$ cat src/rtl/mem_sort_param_if.sv
// Host-side bus of the parametrised in-place memory sorter: load/read port,
// sort command and status. The sorter connects through the slave modport,
// the host (or a testbench) through the master modport.
interface mem_sort_param_if #(
  parameter int WIDTH = 8,
  parameter int DEPTH = 16
);
  localparam int ADDR_W = $clog2(DEPTH);
  localparam int CNT_W  = 2 * ADDR_W;

  logic              start_sort;
  logic              descend;
  logic              wr_en;
  logic [ADDR_W-1:0] wr_addr;
  logic [WIDTH-1:0]  wr_data;
  logic [ADDR_W-1:0] rd_addr;
  logic [WIDTH-1:0]  rd_data;
  logic              busy;
  logic              done;
  logic [CNT_W-1:0]  swap_count;

  modport master (
    output start_sort, descend, wr_en, wr_addr, wr_data, rd_addr,
    input  rd_data, busy, done, swap_count
  );

  modport slave (
    input  start_sort, descend, wr_en, wr_addr, wr_data, rd_addr,
    output rd_data, busy, done, swap_count
  );
endinterface

$ cat src/rtl/mem_sort_param.sv
// Parametrised in-place bubble sorter over a DEPTH x WIDTH register file.
// The host loads words while idle, pulses start_sort and waits for done.
// One compare (and possible swap) of neighbouring words per clock.
// Optional feature: define MEM_SORT_EARLY_EXIT_EN to finish as soon as a
// whole pass completes without any swap.
module mem_sort_param #(
  parameter int WIDTH = 8,
  parameter int DEPTH = 16
) (
  input  logic clk,
  input  logic rst,
  mem_sort_param_if.slave bus
);
  localparam int ADDR_W = $clog2(DEPTH);
  localparam int CNT_W  = 2 * ADDR_W;

  typedef enum logic [1:0] {IDLE, CMP, PASS_END, DONE} state_e;

  state_e            state_q, state_d;
  logic [ADDR_W-1:0] j_q, j_d;
  logic [ADDR_W-1:0] pass_q, pass_d;
  logic              dir_q, dir_d;
  logic              swapped_q, swapped_d;
  logic [CNT_W-1:0]  swapCnt_q, swapCnt_d;
  logic [WIDTH-1:0]  mem_q [DEPTH];
  logic [WIDTH-1:0]  mem_d [DEPTH];

  logic              busyInt;
  logic              wrInRange;
  logic              rdInRange;
  logic              wrFire;
  logic [ADDR_W-1:0] jNext;
  logic [ADDR_W-1:0] lastJ;
  logic [WIDTH-1:0]  wordA;
  logic [WIDTH-1:0]  wordB;
  logic              outOfOrder;

  // With a power-of-two depth every address is valid, so no compare is built.
  if (DEPTH == (1 << ADDR_W)) begin : g_pow2
    assign wrInRange = 1'b1;
    assign rdInRange = 1'b1;
  end else begin : g_npow2
    assign wrInRange = (32'(bus.wr_addr) < DEPTH);
    assign rdInRange = (32'(bus.rd_addr) < DEPTH);
  end

  assign busyInt    = (state_q == CMP) || (state_q == PASS_END);
  assign wrFire     = bus.wr_en && !busyInt && wrInRange;
  assign jNext      = j_q + ADDR_W'(1);
  assign lastJ      = ADDR_W'(DEPTH - 2) - pass_q;
  assign wordA      = mem_q[j_q];
  assign wordB      = mem_q[jNext];
  assign outOfOrder = dir_q ? (wordA < wordB) : (wordA > wordB);

  assign bus.busy       = busyInt;
  assign bus.done       = (state_q == DONE);
  assign bus.swap_count = swapCnt_q;
  assign bus.rd_data    = rdInRange ? mem_q[bus.rd_addr] : '0;

  // Next-state logic: host writes while not busy, one compare/swap per CMP cycle.
  always_comb begin
    state_d   = state_q;
    j_d       = j_q;
    pass_d    = pass_q;
    dir_d     = dir_q;
    swapped_d = swapped_q;
    swapCnt_d = swapCnt_q;
    mem_d     = mem_q;

    if (wrFire) begin
      mem_d[bus.wr_addr] = bus.wr_data;
    end

    case (state_q)
      IDLE: begin
        if (bus.start_sort) begin
          state_d   = CMP;
          dir_d     = bus.descend;
          pass_d    = '0;
          j_d       = '0;
          swapCnt_d = '0;
          swapped_d = 1'b0;
        end
      end
      CMP: begin
        if (outOfOrder) begin
          mem_d[j_q]   = wordB;
          mem_d[jNext] = wordA;
          swapCnt_d    = swapCnt_q + CNT_W'(1);
          swapped_d    = 1'b1;
        end
        if (j_q == lastJ) begin
          state_d = PASS_END;
        end else begin
          j_d = jNext;
        end
      end
      PASS_END: begin
        j_d       = '0;
        pass_d    = pass_q + ADDR_W'(1);
        swapped_d = 1'b0;
        if (pass_q == ADDR_W'(DEPTH - 2)) begin
          state_d = DONE;
`ifdef MEM_SORT_EARLY_EXIT_EN
        end else if (!swapped_q) begin
          state_d = DONE;
`endif
        end else begin
          state_d = CMP;
        end
      end
      DONE: begin
        state_d = IDLE;
      end
      default: begin
        state_d = IDLE;
      end
    endcase
  end

  // State, counters and memory; reset clears everything including the words.
  always_ff @(posedge clk or negedge rst) begin
    if (!rst) begin
      state_q   <= IDLE;
      j_q       <= '0;
      pass_q    <= '0;
      dir_q     <= 1'b0;
      swapped_q <= 1'b0;
      swapCnt_q <= '0;
      for (int i = 0; i < DEPTH; i++) begin
        mem_q[i] <= '0;
      end
    end else begin
      state_q   <= state_d;
      j_q       <= j_d;
      pass_q    <= pass_d;
      dir_q     <= dir_d;
      swapped_q <= swapped_d;
      swapCnt_q <= swapCnt_d;
      mem_q     <= mem_d;
    end
  end
endmodule

$ cat src/flat_wrapper.sv
// flat-port wrapper written by rule: the top's interface ports become plain ports
module mem_sort_param_flat 
#(
  parameter int WIDTH = 8,
  parameter int DEPTH = 16
)
  (clk, rst, bus_start_sort, bus_descend, bus_wr_en, bus_wr_addr, bus_wr_data, bus_rd_addr, bus_rd_data, bus_busy, bus_done, bus_swap_count);
  mem_sort_param_if #(.WIDTH(WIDTH), .DEPTH(DEPTH)) bus_i ();
  input  logic clk;
  input  logic rst;
  input wire logic [$bits(bus_i.start_sort)-1:0] bus_start_sort;
  input wire logic [$bits(bus_i.descend)-1:0] bus_descend;
  input wire logic [$bits(bus_i.wr_en)-1:0] bus_wr_en;
  input wire logic [$bits(bus_i.wr_addr)-1:0] bus_wr_addr;
  input wire logic [$bits(bus_i.wr_data)-1:0] bus_wr_data;
  input wire logic [$bits(bus_i.rd_addr)-1:0] bus_rd_addr;
  output wire logic [$bits(bus_i.rd_data)-1:0] bus_rd_data;
  output wire logic [$bits(bus_i.busy)-1:0] bus_busy;
  output wire logic [$bits(bus_i.done)-1:0] bus_done;
  output wire logic [$bits(bus_i.swap_count)-1:0] bus_swap_count;
  assign bus_i.start_sort = bus_start_sort;
  assign bus_i.descend = bus_descend;
  assign bus_i.wr_en = bus_wr_en;
  assign bus_i.wr_addr = bus_wr_addr;
  assign bus_i.wr_data = bus_wr_data;
  assign bus_i.rd_addr = bus_rd_addr;
  assign bus_rd_data = bus_i.rd_data;
  assign bus_busy = bus_i.busy;
  assign bus_done = bus_i.done;
  assign bus_swap_count = bus_i.swap_count;
  mem_sort_param #(.WIDTH(WIDTH), .DEPTH(DEPTH)) u_core (.clk(clk), .rst(rst), .bus(bus_i));
endmodule
$ cat config.mk
export PLATFORM = ihp-sg13g2
export DESIGN_NAME = mem_sort_param_flat
export DESIGN_NICKNAME = d
export VERILOG_FILES = /design/src/rtl/mem_sort_param_if.sv /design/src/rtl/mem_sort_param.sv /design/src/flat_wrapper.sv
export SDC_FILE = /design/constraint.sdc
export NUM_CORES = 1
export LEC_CHECK = 0
export BUFFER_PORTS_ARGS = -buffer_cell sg13g2_buf_2
export CAP_MARGIN = 20
export CORE_ASPECT_RATIO = 1.4
export CORE_MARGIN = 20
export CORE_UTILIZATION = 47
export CTS_BUF_LIST = sg13g2_buf_4
export CTS_CLUSTER_SIZE = 6
export DETAILED_ROUTE_END_ITERATION = 6
export GPL_ROUTABILITY_DRIVEN = 0
export GPL_TIMING_DRIVEN = 0
export PLACE_DENSITY = 0.64
export REMOVE_ABC_BUFFERS = 1
export SYNTH_ARGS = -nofsm -noshare
export SYNTH_HDL_FRONTEND = slang
export SYNTH_SLANG_ARGS = --single-unit
$ cat constraint.sdc
create_clock -name clk -period 3.4 [get_ports clk]
set_input_delay 0 -clock clk [delete_from_list [all_inputs] [get_ports clk]]
set_output_delay 0 -clock clk [all_outputs]
set_load 0.02 [all_outputs]
# [Yosys cells after proc, flatten, opt, wreduce, memory -nomap -nowiden]
# Index checks and enable logic that the tools add are counted.
[word_totals] input_bits=21 latchBits=0 romBits=0 n_memories=0 out_inout_bits=18 ff_bits=147 ramBits=0
[op_classes] order_cmp=9 n_reduce_logical=15 muxes=33 shift=0 multipliers=0 bitwise=4 n_eq_ne=9 add_sub_neg=4 div_mod_pow=0
[op_table] operator="128-bit bitwise mux" n=3
[op_table] operator="128-bit two-way mux" n=3
[op_table] operator="8-bit binary-select mux with 4-bit select" n=3
[op_table] operator="8-bit demux with 4-bit select" n=3
[op_table] operator="8-bit two-way mux" n=11
[op_table] operator="5-bit greater-or-equal comparator (second input constant)" n=4
[op_table] operator="4-bit inverter with 5-bit output" n=4
[op_table] operator="8-bit case mux with 2 select lines" n=1
[op_table] operator="5-bit by 1-bit < comparator with 1-bit output (second input constant)" n=3
[op_table] operator="4-bit case mux with 3 select lines" n=1
[op_table] operator="4-bit by 1-bit adder with 4-bit output (second input constant)" n=2
[op_table] operator="8-bit by 1-bit adder with 8-bit output (second input constant)" n=1
[op_table] operator="8-bit greater-than comparator" n=1
[op_table] operator="8-bit < comparator" n=1
[op_table] operator="4-bit two-way mux" n=2
[op_table] operator="2-bit case mux with 4 select lines" n=1
[op_table] operator="4-bit case mux with 2 select lines" n=1
[op_table] operator="2-bit two-way mux" n=3
[op_table] operator="2-bit inequality test (second input constant)" n=3
[op_table] operator="2-bit AND reduction" n=3
[op_table] operator="3-bit AND reduction" n=2
[op_table] operator="2-bit == test (second input constant)" n=2
[op_table] operator="4-bit == test" n=1
[op_table] operator="4-bit == test (second input constant)" n=1
[op_table] operator="10 further kinds" n=14

# [Logic depth before layout (Yosys ltp)]
# Gate-level depths: netlist (run 1).
[logic_depth] depth_word=11 mapped_depth=22

# [Least setup slack after synthesis (run 1)]
# OpenSTA, ideal clock, no wires.
[synth_path] path_type="register to register" start="register u_core.j_q[0]" end="register u_core.mem_q[103] in the netlist's numbering" path_stages_with_launch=22 required_time_ps=3272 path_slack_ps=982 synth_period_minus_slack_ps=2418 n_path_buf=9 arrival_ps=2290 path_cell_list="dfrbpq_1 -> buf_16 -> nand3_1 -> buf_4 -> xnor2_1 -> buf_8 -> mux4_1 -> buf_2 -> nor2_1 -> or2_1 -> or2_1 -> or4_2 -> nand3_1 -> buf_4 -> a21o_1 -> a22oi_1 -> buf_8 -> nor2_2 -> buf_16 -> buf_16 -> buf_16 -> a22oi_1"
[synth_lines] item="from (decl)" line="mem_sort_param.sv:20" source="logic [ADDR_W-1:0] j_q, j_d;"
[synth_lines] item="from (signal assigned)" line="mem_sort_param.sv:135" source="j_q <= j_d;"
[synth_lines] item="to (signal assigned)" line="mem_sort_param.sv:140" source="mem_q <= mem_d;"
[synth_lines] item="to (decl)" line="mem_sort_param.sv:25" source="logic [WIDTH-1:0] mem_q [DEPTH];"

==> run_results.csv, run 1 <==
group,metric,value,unit
die,tapCellCount,0,
route,drc,0,
flow_run,maxCapViolations,0,
finish,drive_gt1_frac,0.121,
critical_path,crit_type,"reg2reg",
status,status,"finished with violations",
yosys,yosys.area_share.xor_xnor,0.00690,
power,seq_power_share,0.635,
timing,slew_viol_final,0,
finish,mostFrequentLayoutCell,"a22oi_1",
finish,final_cell_mix,"260 x a22oi_1, 204 x buf_1, 162 x o21ai_1",
critical_path,r2r_start,"u_core.j_q[0]",
timing,finalHoldViolCount,0,
yosys,synth_compound_area_frac,0.206,
hold_path,hold_path.startpoint,"bus_wr_data[7]",
yosys,ys_warn_count,1,
power,peakVddDrop,2.11,mV
yosys,syn_area_per_cell,15.5,sq um
timing,period_minus_slack,3.27,ns
grt,antenna_found_initial,0,
route,finalWirelength,68000,um
critical_path,crit_arrival,3.54,ns
critical_path,start_kind,"register",
power,switching_share,0.176,
finish,multi_input_area,12500,sq um
route,drt_iter0_markers,1590,
finish,area_delta_synth_final,5.90,%
power,switchingPower,584,uW
finish,regArea,7210,sq um
clock_network,cts_made_buffers,49,
die,row_count,68,
die,initial_utilization,0.481,
die,die_area,68900,sq um
route,ant_nets,0,
yosys,netlist-cell-type-count,36,
finish,n_antenna_cell,0,
timing,tightestPinTransition,0.435,ns
critical_path,path_max_fanout,8,
route,wl_per_cell,40.7,um
yosys,yosys.area_share.simple,0.146,
die,coreArea,48100,sq um
power,pwr-share-comb,0.048,
die,chipWidth,228,um
critical_path,critPathLaunch,"u_core.j_q[0]",
grt,grt_usage,0.127,
clock_network,cts_htree_levels,5,
finish,final_area,24500,sq um
clock_network,clock_latency,0.41,ns
hold_path,min_path_type,"in2reg",
timing,period_share,0.960,
timing,max_clock_freq,306,MHz
placement,postPlaceCellArea,22600,sq um
die,die_y,303,um
yosys,synth_comb_area_leader,"compound AO/OA/AOI/OAI gates",
timing,drv_fanout,1,
route,metal2Wirelength,30100,um
yosys,synth_mux_area_frac,0.181,
placement,place_hpwl,51300,um
power,p_leak,1.60,uW
placement,numPortBuffers,38,
route,wl_metal3,28400,um
yosys,synth-seq-area-share,0.311,
die,pin_count,39,
yosys,synth_cells,1492,
clock_network,root_buffer,"buf_4",
grt,first_global_vias,12300,
timing,slew_headroom,0.826,
grt,grt-ovfl-total,0,
power,powerDensity,135,nW/um^2
grt,grt_max_degree,17,
finish,nets,1681,
power,p_clk_frac,0.316,
route,routed-wl-metal4,9340,um
power,internal_power,2730,uW
timing,rsz0062_at_grt,"yes",
route,top_layer,"Metal5",
route,firstDrtPassIters,5,
finish,fillers,2787,
critical_path,cp_data_required_time,3.68,ns
clock_network,cts.sinks,147,
critical_path,cp-end-kind,"register",
clock_network,cts_buffer_depth,3,
timing,tns,0,ns
route,viasPerCell,8.13,
clock_network,cts_tree,"done",
yosys,synth_seq_cells,147,
timing,setup_viol,0,
grt,grt_pass1_wl,97600,um
clock_network,clk_pin_slew_worst_paths,0.05,ns
status,violations,"max-fanout violations",
yosys,syn-cell-area,23200,sq um
timing,finClkSkew,0.0124,ns
route,vias,13600,
-- flip-flops by register name, summed over array words and instances, names as in the netlist --
name / cells
u_core.dir_q: 1
u_core.mem_q: 128
u_core.j_q: 4
u_core.bus.swap_count: 8
u_core.state_q: 2
u_core.pass_q: 4
-- synth_stat cells (all sizes together) --
cell    instances  area, sq um
a21o            7         88.9
a21oi          26          241
a221oi         10          145
a22oi         260         2820
and2           22          200
and4            1         14.5
buf           224         2640
dfrbpq        147         7200
inv           150          818
mux2           29          526
mux4           96         3660
nand2          49          356
nand2b        141         1280
nand3          24          218
nand3b         12          152
nand4          17          185
nor2           51          385
nor2b           5         45.4
nor3           20          203
nor4            5         65.3
o21ai         162         1470
or2             9         81.6
or3             9          114
or4             5         76.2
xnor2           8          116
xor2            3         43.5
-- cells by family (layout without fill, tap and decap cells) --
group,Yosys count,count (layout)
AO/OA/AOI/OAI,465,465
XOR/XNOR,11,11
flip-flops,147,147
AND/OR/NAND/NOR,370,370
multiplexers,125,125
buffers and inverters,374,553
-- worst max-delay path: stages, from the launching register on --
cell	delay [ns]
dfrbpq_2	0.23
buf_8	0.11
buf_4	0.11
buf_4	0.16
mux4_1	0.25
mux2_1	0.12
o21ai_1	0.18
buf_2	0.18
buf_2	0.16
xor2_1	0.19
nand3b_1	0.13
nor4_1	0.15
a21oi_1	0.13
and2_1	0.10
a22oi_1	0.09
buf_2	0.10
buf_2	0.12
nor2_2	0.06
buf_2	0.15
buf_4	0.14
buf_2	0.14
a22oi_1	0.12
-- routing by layer --
metal,vias up,GRT usage
Metal3,1086,0.186
Metal1,5933,-
Metal2,6532,0.320
Metal4,34,0.0148
Metal5,-,0
-- cell type report --
cell class                      instances  area share
Multi-Input combinational cell        971       0.511
Sequential cell                       147       0.294
Timing Repair Buffer                  341       0.130
Inverter                              150      0.0334
Clock buffer                           49      0.0290
Clock inverter                         13     0.00289
-- metrics by stage --
stage	setup slack [ns]	hold WS, ns	total power [uW]	instances	util
2_1_floorplan	-3.02	0.0956	2190	1268	-
3_3_place_gp	-6.05	0.180	2270	1306	0.433
3_5_place_dp	-1.91	0.182	2280	1541	0.469
4_1_cts	0.00602	0.00336	3300	1651	0.503
5_1_grt	-0.0174	0.00435	3390	1671	0.510
6_report	0.135	0.0275	3310	1671	0.510
-- repair_timing --
item | 4_1_cts | 5_1_grt
setup buffers | 47 | 19
endpoints found under the setup margin | 136 | 133
hold buffers | 8 | 0
pin swaps | 26 | 15
resized for setup | 83 | 42
hold endpoints to repair | 11 | 0
-- path summary, 6_finish.rpt --
| check | end | slack, ns | depth (start not counted) |
|---|---|---|---|
| max | u_core.mem_q[78] | 0.13 | 21 |
| min | u_core.mem_q[103] | 0.03 | 4 |
| max reg2reg | u_core.mem_q[78] | 0.13 | 21 |
| min reg2reg | u_core.pass_q[0] | 0.31 | 1 |
| max in group asynchronous | u_core.mem_q[119] | 2.31 | 6 |
| min in group asynchronous | u_core.state_q[0] | 0.18 | 3 |
-- power by group through the flow --
| stage | clock [uW] | combinational [uW] | sequential [uW] |
|---|---|---|---|
| after floorplan | 0 | 62.0 | 2130 |
| after global placement | 0 | 138 | 2140 |
| after detailed placement | 0 | 153 | 2130 |
| after CTS | 1040 | 157 | 2100 |
| after global routing | 1120 | 166 | 2100 |
| final | 1050 | 160 | 2100 |
Power figures use the tool's default switching activity.
==> run 2: changes to the inputs <==
- ABC_AREA: not set -> 1
- PLACE_DENSITY: 0.64 -> 0.63
==> run_results.csv, run 2 <==
group,metric,value,unit
status,status,"finished with violations",
status,violations,"max-fanout violations",
die,coreArea,55000,sq um
clock_network,cts.sinks,147,
yosys,ys.flop_type,"dfrbpq_1",
timing,tightestPinTransition,0.452,ns
yosys,synth_area_leader_cell,"dfrbpq_1",
route,ant_nets,0,
timing,finalHoldViolCount,0,
die,row_count,73,
grt,grt-ovfl-total,0,
hold_path,min_path_cells,6,
critical_path,start_kind,"register",
grt,grt_pass1_wl,128000,um
placement,place_hpwl,70600,um
clock_network,clock_latency,0.44,ns
critical_path,crit_type,"reg2reg",
yosys,netlist-cell-type-count,33,
clock_network,cts_buffer_depth,3,
critical_path,regToRegSetupSlack,0.12,ns
hold_path,min_path_type,"in2reg",
finish,final_area,27100,sq um
yosys,synth-seq-area-share,0.274,
power,p_clk_frac,0.091,
yosys,ys_warn_count,1,
finish,largest_register_ffs,128,
power,peakVddDrop,26.4,mV
critical_path,crit_arrival,3.60,ns
yosys,synth_seq_cells,147,
yosys,synth.area.top_cells,"dfrbpq_1 27%, nand2_1 15%, o21ai_1 13%",
hold_path,hold_path.startpoint,"bus_wr_addr[1]",
power,internal_power,6120,uW
timing,slew_headroom,0.820,
yosys,syn-cell-area,26300,sq um
timing,holdWs,0.0564,ns
timing,rsz0062_at_grt,"no",
hold_path,min_to,"u_core.mem_q[19]",
critical_path,cp_common_cell,"buf_4",
power,p_leak,1.84,uW
yosys,synth_cells,2216,
finish,top_register,"u_core.mem_q",
route,wl_per_cell,37.2,um
route,finalWirelength,90500,um
route,drt_iter0_markers,1915,
timing,max_clock_freq,304,MHz
route,vias,17500,
timing,period_minus_slack,3.28,ns
placement,numPortBuffers,38,
timing,layout_setup_ws,0.115,ns
route,viasPerCell,7.19,
power,switching_share,0.481,
timing,setup_viol,0,
route,drc,0,
placement,pre_cts_ws,-2.31,ns
clock_network,cts_tree,"done",
finish,layout.cells.non_filler,2435,
power,pwr-share-comb,0.606,
die,pin_count,39,
clock_network,cts_htree_levels,5,
critical_path,path_max_fanout,8,
timing,slew_viol_final,0,
clock_network,clk_pin_slew_worst_paths,0.05,ns
timing,drv_fanout,1,
grt,grt_max_degree,17,
route,firstDrtPassIters,5,
grt,antenna_found_initial,0,
die,die_area,76600,sq um
yosys,syn_area_per_cell,11.8,sq um
power,powerDensity,436,nW/um^2
die,initial_utilization,0.478,
die,tapCellCount,0,
critical_path,crit_slowest_cell,"dfrbpq_2",
power,switchingPower,5670,uW
flow_run,maxCapViolations,0,
critical_path,cp_data_required_time,3.71,ns
critical_path,r2r_cells,30,
finish,area_delta_synth_final,3.11,%
clock_network,cts_made_buffers,49,
finish,fillers,3462,
placement,placed_cells,2358,
power,finalPower,11800,uW
yosys,synth.most_common_cell,"nand2_1",
finish,mostFrequentLayoutCell,"nand2_1",
power,seq_power_share,0.303,
die,chipWidth,240,um
grt,first_global_vias,15600,
die,die_y,320,um
finish,nets,2445,
finish,final_cell_mix,"526 x nand2_1, 366 x o21ai_1, 249 x buf_1",
critical_path,r2r_start,"u_core.j_q[1]",
critical_path,critPathMaxStageDelay,0.22,ns
grt,grt_usage,0.153,
finish,n_antenna_cell,0,
critical_path,r2r_end,"u_core.mem_q[41]",
yosys,synthTopCellsByCount,"528 x nand2_1, 366 x o21ai_1, 217 x a21oi_1",
timing,finClkSkew,0.0187,ns
placement,postPlaceCellArea,25600,sq um
timing,period_share,0.966,
finish,drive_gt1_frac,0.0982,
critical_path,cp-end-kind,"register",
yosys,netlist.area_leader.share,0.274,
clock_network,root_buffer,"buf_4",
## run 2: changes by cell type after synthesis, sizes merged, moves of 16 or more
cell,previous run,this run
nor2,51,158
mux4,96,0
a22oi,260,136
mux2,29,0
a21o,7,23
nand2b,141,81
a21oi,26,225
nand2,49,552
o21ai,162,366
nand3,24,120
## run 2: repair_timing
item                       CTS  global route
pin swaps                    5             3
hold endpoints to repair    58             0
hold buffers                10             0
setup buffers                8             4
gates resized for setup     94            38
setup endpoints to repair  136           122
## run 2: per-layer routing
metal | GRT usage | vias to the layer above | routed length, um
Metal1 | - | 7979 | -
Metal4 | 0.0667 | 81 | 17300
Metal3 | 0.223 | 1430 | 37400
Metal2 | 0.339 | 8024 | 35100
Metal5 | 0.00144 | - | 683
## run 2: worst max path at each step
| stage | startpoint | end | slack (ns) | cells past startpoint |
|---|---|---|---|---|
| after floorplan | u_core.j_q[0] | u_core.mem_q[0] | -4.78 | 16 |
| after global placement | u_core.j_q[1] | u_core.mem_q[117] | -9.40 | 17 |
| after detailed placement | u_core.j_q[0] | u_core.mem_q[1] | -2.31 | 38 |
| after CTS | u_core.j_q[1] | u_core.mem_q[41] | 0.009 | 32 |
| after global routing | u_core.j_q[1] | u_core.mem_q[41] | 0.005 | 30 |
| final | u_core.j_q[1] | u_core.mem_q[41] | 0.12 | 30 |
## run 2: critical path: cells and delay by family, from the launching register on
| family | cells | cell delay [ns] |
|---|---|---|
| flops | 1 | 0.22 |
| buf+inv | 16 | 1.77 |
| simple gates | 10 | 0.79 |
| compound gates | 4 | 0.36 |
## run 2: through the flow
stage          utilization  setup TNS [ns]
6_report             0.492               0
5_1_grt              0.492               0
4_1_cts              0.489               0
3_5_place_dp         0.466         -252.81
3_3_place_gp         0.423        -1257.77
2_1_floorplan            -         -643.60
## run 2: kinds of logic (layout without fill, tap and decap cells)
kind of cell	Yosys count	in the layout	synth area share
AO/OA/AOI/OAI	752	752	0.274
XOR/XNOR	7	7	0.00387
buffers and inverters	356	575	0.159
flip-flops	147	147	0.274
AND/OR/NAND/NOR	954	954	0.288
## run 2: layout make-up
cell class / count / area [sq um] / share of cell area
sequential: 147 / 7200 / 0.266
clock inverter: 13 / 70.8 / 0.00261
multi-input combinational: 1713 / 14900 / 0.550
clock buffer: 49 / 711 / 0.0263
timing repair buffer: 378 / 3390 / 0.125
inverter: 135 / 807 / 0.0298
## run 2: power groups by stage
stage	Sequential (uW)	Clock, uW	Combinational (uW)
3_3_place_gp	3820	0	5280
4_1_cts	3560	1050	6740
6_report	3570	1070	7150
3_5_place_dp	3580	0	6440
5_1_grt	3600	1140	7670
2_1_floorplan	3590	0	3800
==> run 3: changes to the inputs <==
- GPL_TIMING_DRIVEN: 0 -> 1
==> run_results.csv, run 3 (synthesis results as in run 2) <==
group,metric,value,unit
route,drc,0,
die,die_area,76600,sq um
finish,mostFrequentLayoutCell,"nand2_1",
finish,area_delta_synth_final,1.29,%
route,viasPerCell,7.19,
power,peakVddDrop,32.3,mV
clock_network,cts_resized,0,
timing,finalHoldViolCount,0,
route,firstDrtPassIters,5,
finish,regArea,7200,sq um
die,tapCellCount,0,
grt,antenna_found_initial,0,
clock_network,cts_made_buffers,49,
status,violations,"max-fanout violations",
placement,place_hpwl,64600,um
finish,multi_input_area,14900,sq um
critical_path,cp_data_required_time,3.71,ns
placement,placed_cells,2345,
timing,finClkSkew,0.0168,ns
die,die_y,320,um
timing,period_minus_slack,3.19,ns
timing,holdWs,0.0736,ns
timing,period_share,0.937,
timing,tightestPinTransition,0.635,ns
critical_path,start_kind,"register",
clock_network,cts_buffer_depth,3,
die,coreArea,55000,sq um
flow_run,maxCapViolations,0,
finish,fillers,3536,
finish,drive_gt1_frac,0.0752,
clock_network,cts_htree_levels,5,
power,p_leak,1.85,uW
critical_path,path_max_fanout,8,
critical_path,cp-end-kind,"register",
power,powerDensity,422,nW/um^2
grt,grt_pass1_wl,119000,um
hold_path,min_path_type,"in2reg",
die,row_count,73,
timing,slew_viol_final,0,
critical_path,crit_type,"reg2reg",
route,wl_per_cell,34.2,um
finish,n_antenna_cell,0,
clock_network,clock_latency,0.44,ns
grt,first_global_vias,15300,
finish,nets,2430,
finish,largest_register_ffs,128,
timing,drv_fanout,1,
clock_network,cts.sinks,147,
finish,layout.cells.non_filler,2420,
grt,grt_max_degree,17,
finish,top_register,"u_core.mem_q",
status,status,"finished with violations",
grt,grt-ovfl-total,0,
route,ant_nets,0,
critical_path,regToRegSetupSlack,0.21,ns
placement,numPortBuffers,38,
power,finalPower,11200,uW
route,finalWirelength,82800,um
route,drt_iter0_markers,1863,
grt,grt_usage,0.140,
finish,final_core_util,0.484,
die,chipWidth,240,um
die,pin_count,39,
timing,slew_headroom,0.747,
clock_network,clk_pin_slew_worst_paths,0.05,ns
die,initial_utilization,0.478,
finish,final_cell_mix,"528 x nand2_1, 366 x o21ai_1, 282 x buf_1",
timing,rsz0062_at_grt,"no",
clock_network,cts_tree,"done",
route,vias,17400,
critical_path,crit_arrival,3.49,ns
timing,setup_viol,0,
clock_network,root_buffer,"buf_4",
timing,max_clock_freq,314,MHz
## run 3: cell types whose count changed in the layout (fill, tap and decap cells not counted), sizes merged
cell / delta
buf: -18
dlygate4sd3: +3
## run 3: layout make-up
cell class                 count  area share
timing repair buffer         363       0.110
inverter                     135      0.0304
clock buffer                  49      0.0267
sequential                   147       0.271
clock inverter                13     0.00266
multi-input combinational   1713       0.559
## run 3: path summary, 6_finish.rpt
path	depth (start not counted)	start	endpoint
hold reg to reg	2	u_core.bus.swap_count[4]	u_core.bus.swap_count[4]
hold / removal	6	bus_wr_addr[0]	u_core.mem_q[27]
setup / recovery	23	u_core.j_q[0]	u_core.mem_q[9]
max in group asynchronous	7	rst	u_core.mem_q[63]
min in group asynchronous	2	rst	u_core.mem_q[98]
setup reg to reg	23	u_core.j_q[0]	u_core.mem_q[9]
## run 3: per-stage QoR
stage          instance area, sq um  TNS (ns)  setup WS [ns]
2_1_floorplan                 22900   -643.60          -4.78
3_3_place_gp                  25600         0          0.450
3_5_place_dp                  25600         0          0.337
4_1_cts                       26600         0          0.309
5_1_grt                       26600         0         0.0133
6_report                      26600         0          0.213
## run 3: report_power, final
part	switching, uW	internal (uW)	total, uW
registers	375	3220	3600
logic	4480	2090	6570
clock network	520	539	1060
total	5370	5850	11200
## run 3: repair_timing
action,in CTS,in global routing
setup endpoints to repair,0,0
hold endpoints to repair,63,0
hold buffers,13,0
setup buffers,0,0
## run 3: layer usage
| layer | routed length, um | part of all wire | GRT usage | vias up |
|---|---|---|---|---|
| Metal4 | 12400 | 0.15 | 0.0256 | 55 |
| Metal2 | 36400 | 0.44 | 0.352 | 8025 |
| Metal1 | - | - | - | 7941 |
| Metal3 | 33500 | 0.40 | 0.201 | 1377 |
| Metal5 | 524 | 0.0063 | 0.000718 | - |
## run 3: worst max-delay path: stages (launching register included)
cell and delay (ns):
dfrbpq_1 0.19, buf_1 0.18, nor2_2 0.29, buf_2 0.19, buf_2 0.15, buf_1 0.17
buf_2 0.16, a22oi_1 0.09, nand2_1 0.06, a22oi_1 0.06, nand2_1 0.12, inv_1 0.06
a22oi_1 0.17, nand2_1 0.11, nor2_2 0.07, nand2_1 0.06, nand2_1 0.04, nand3_1 0.09
nand3_1 0.15, buf_4 0.18, buf_1 0.15, buf_1 0.18, nand2b_1 0.08, o21ai_1 0.05
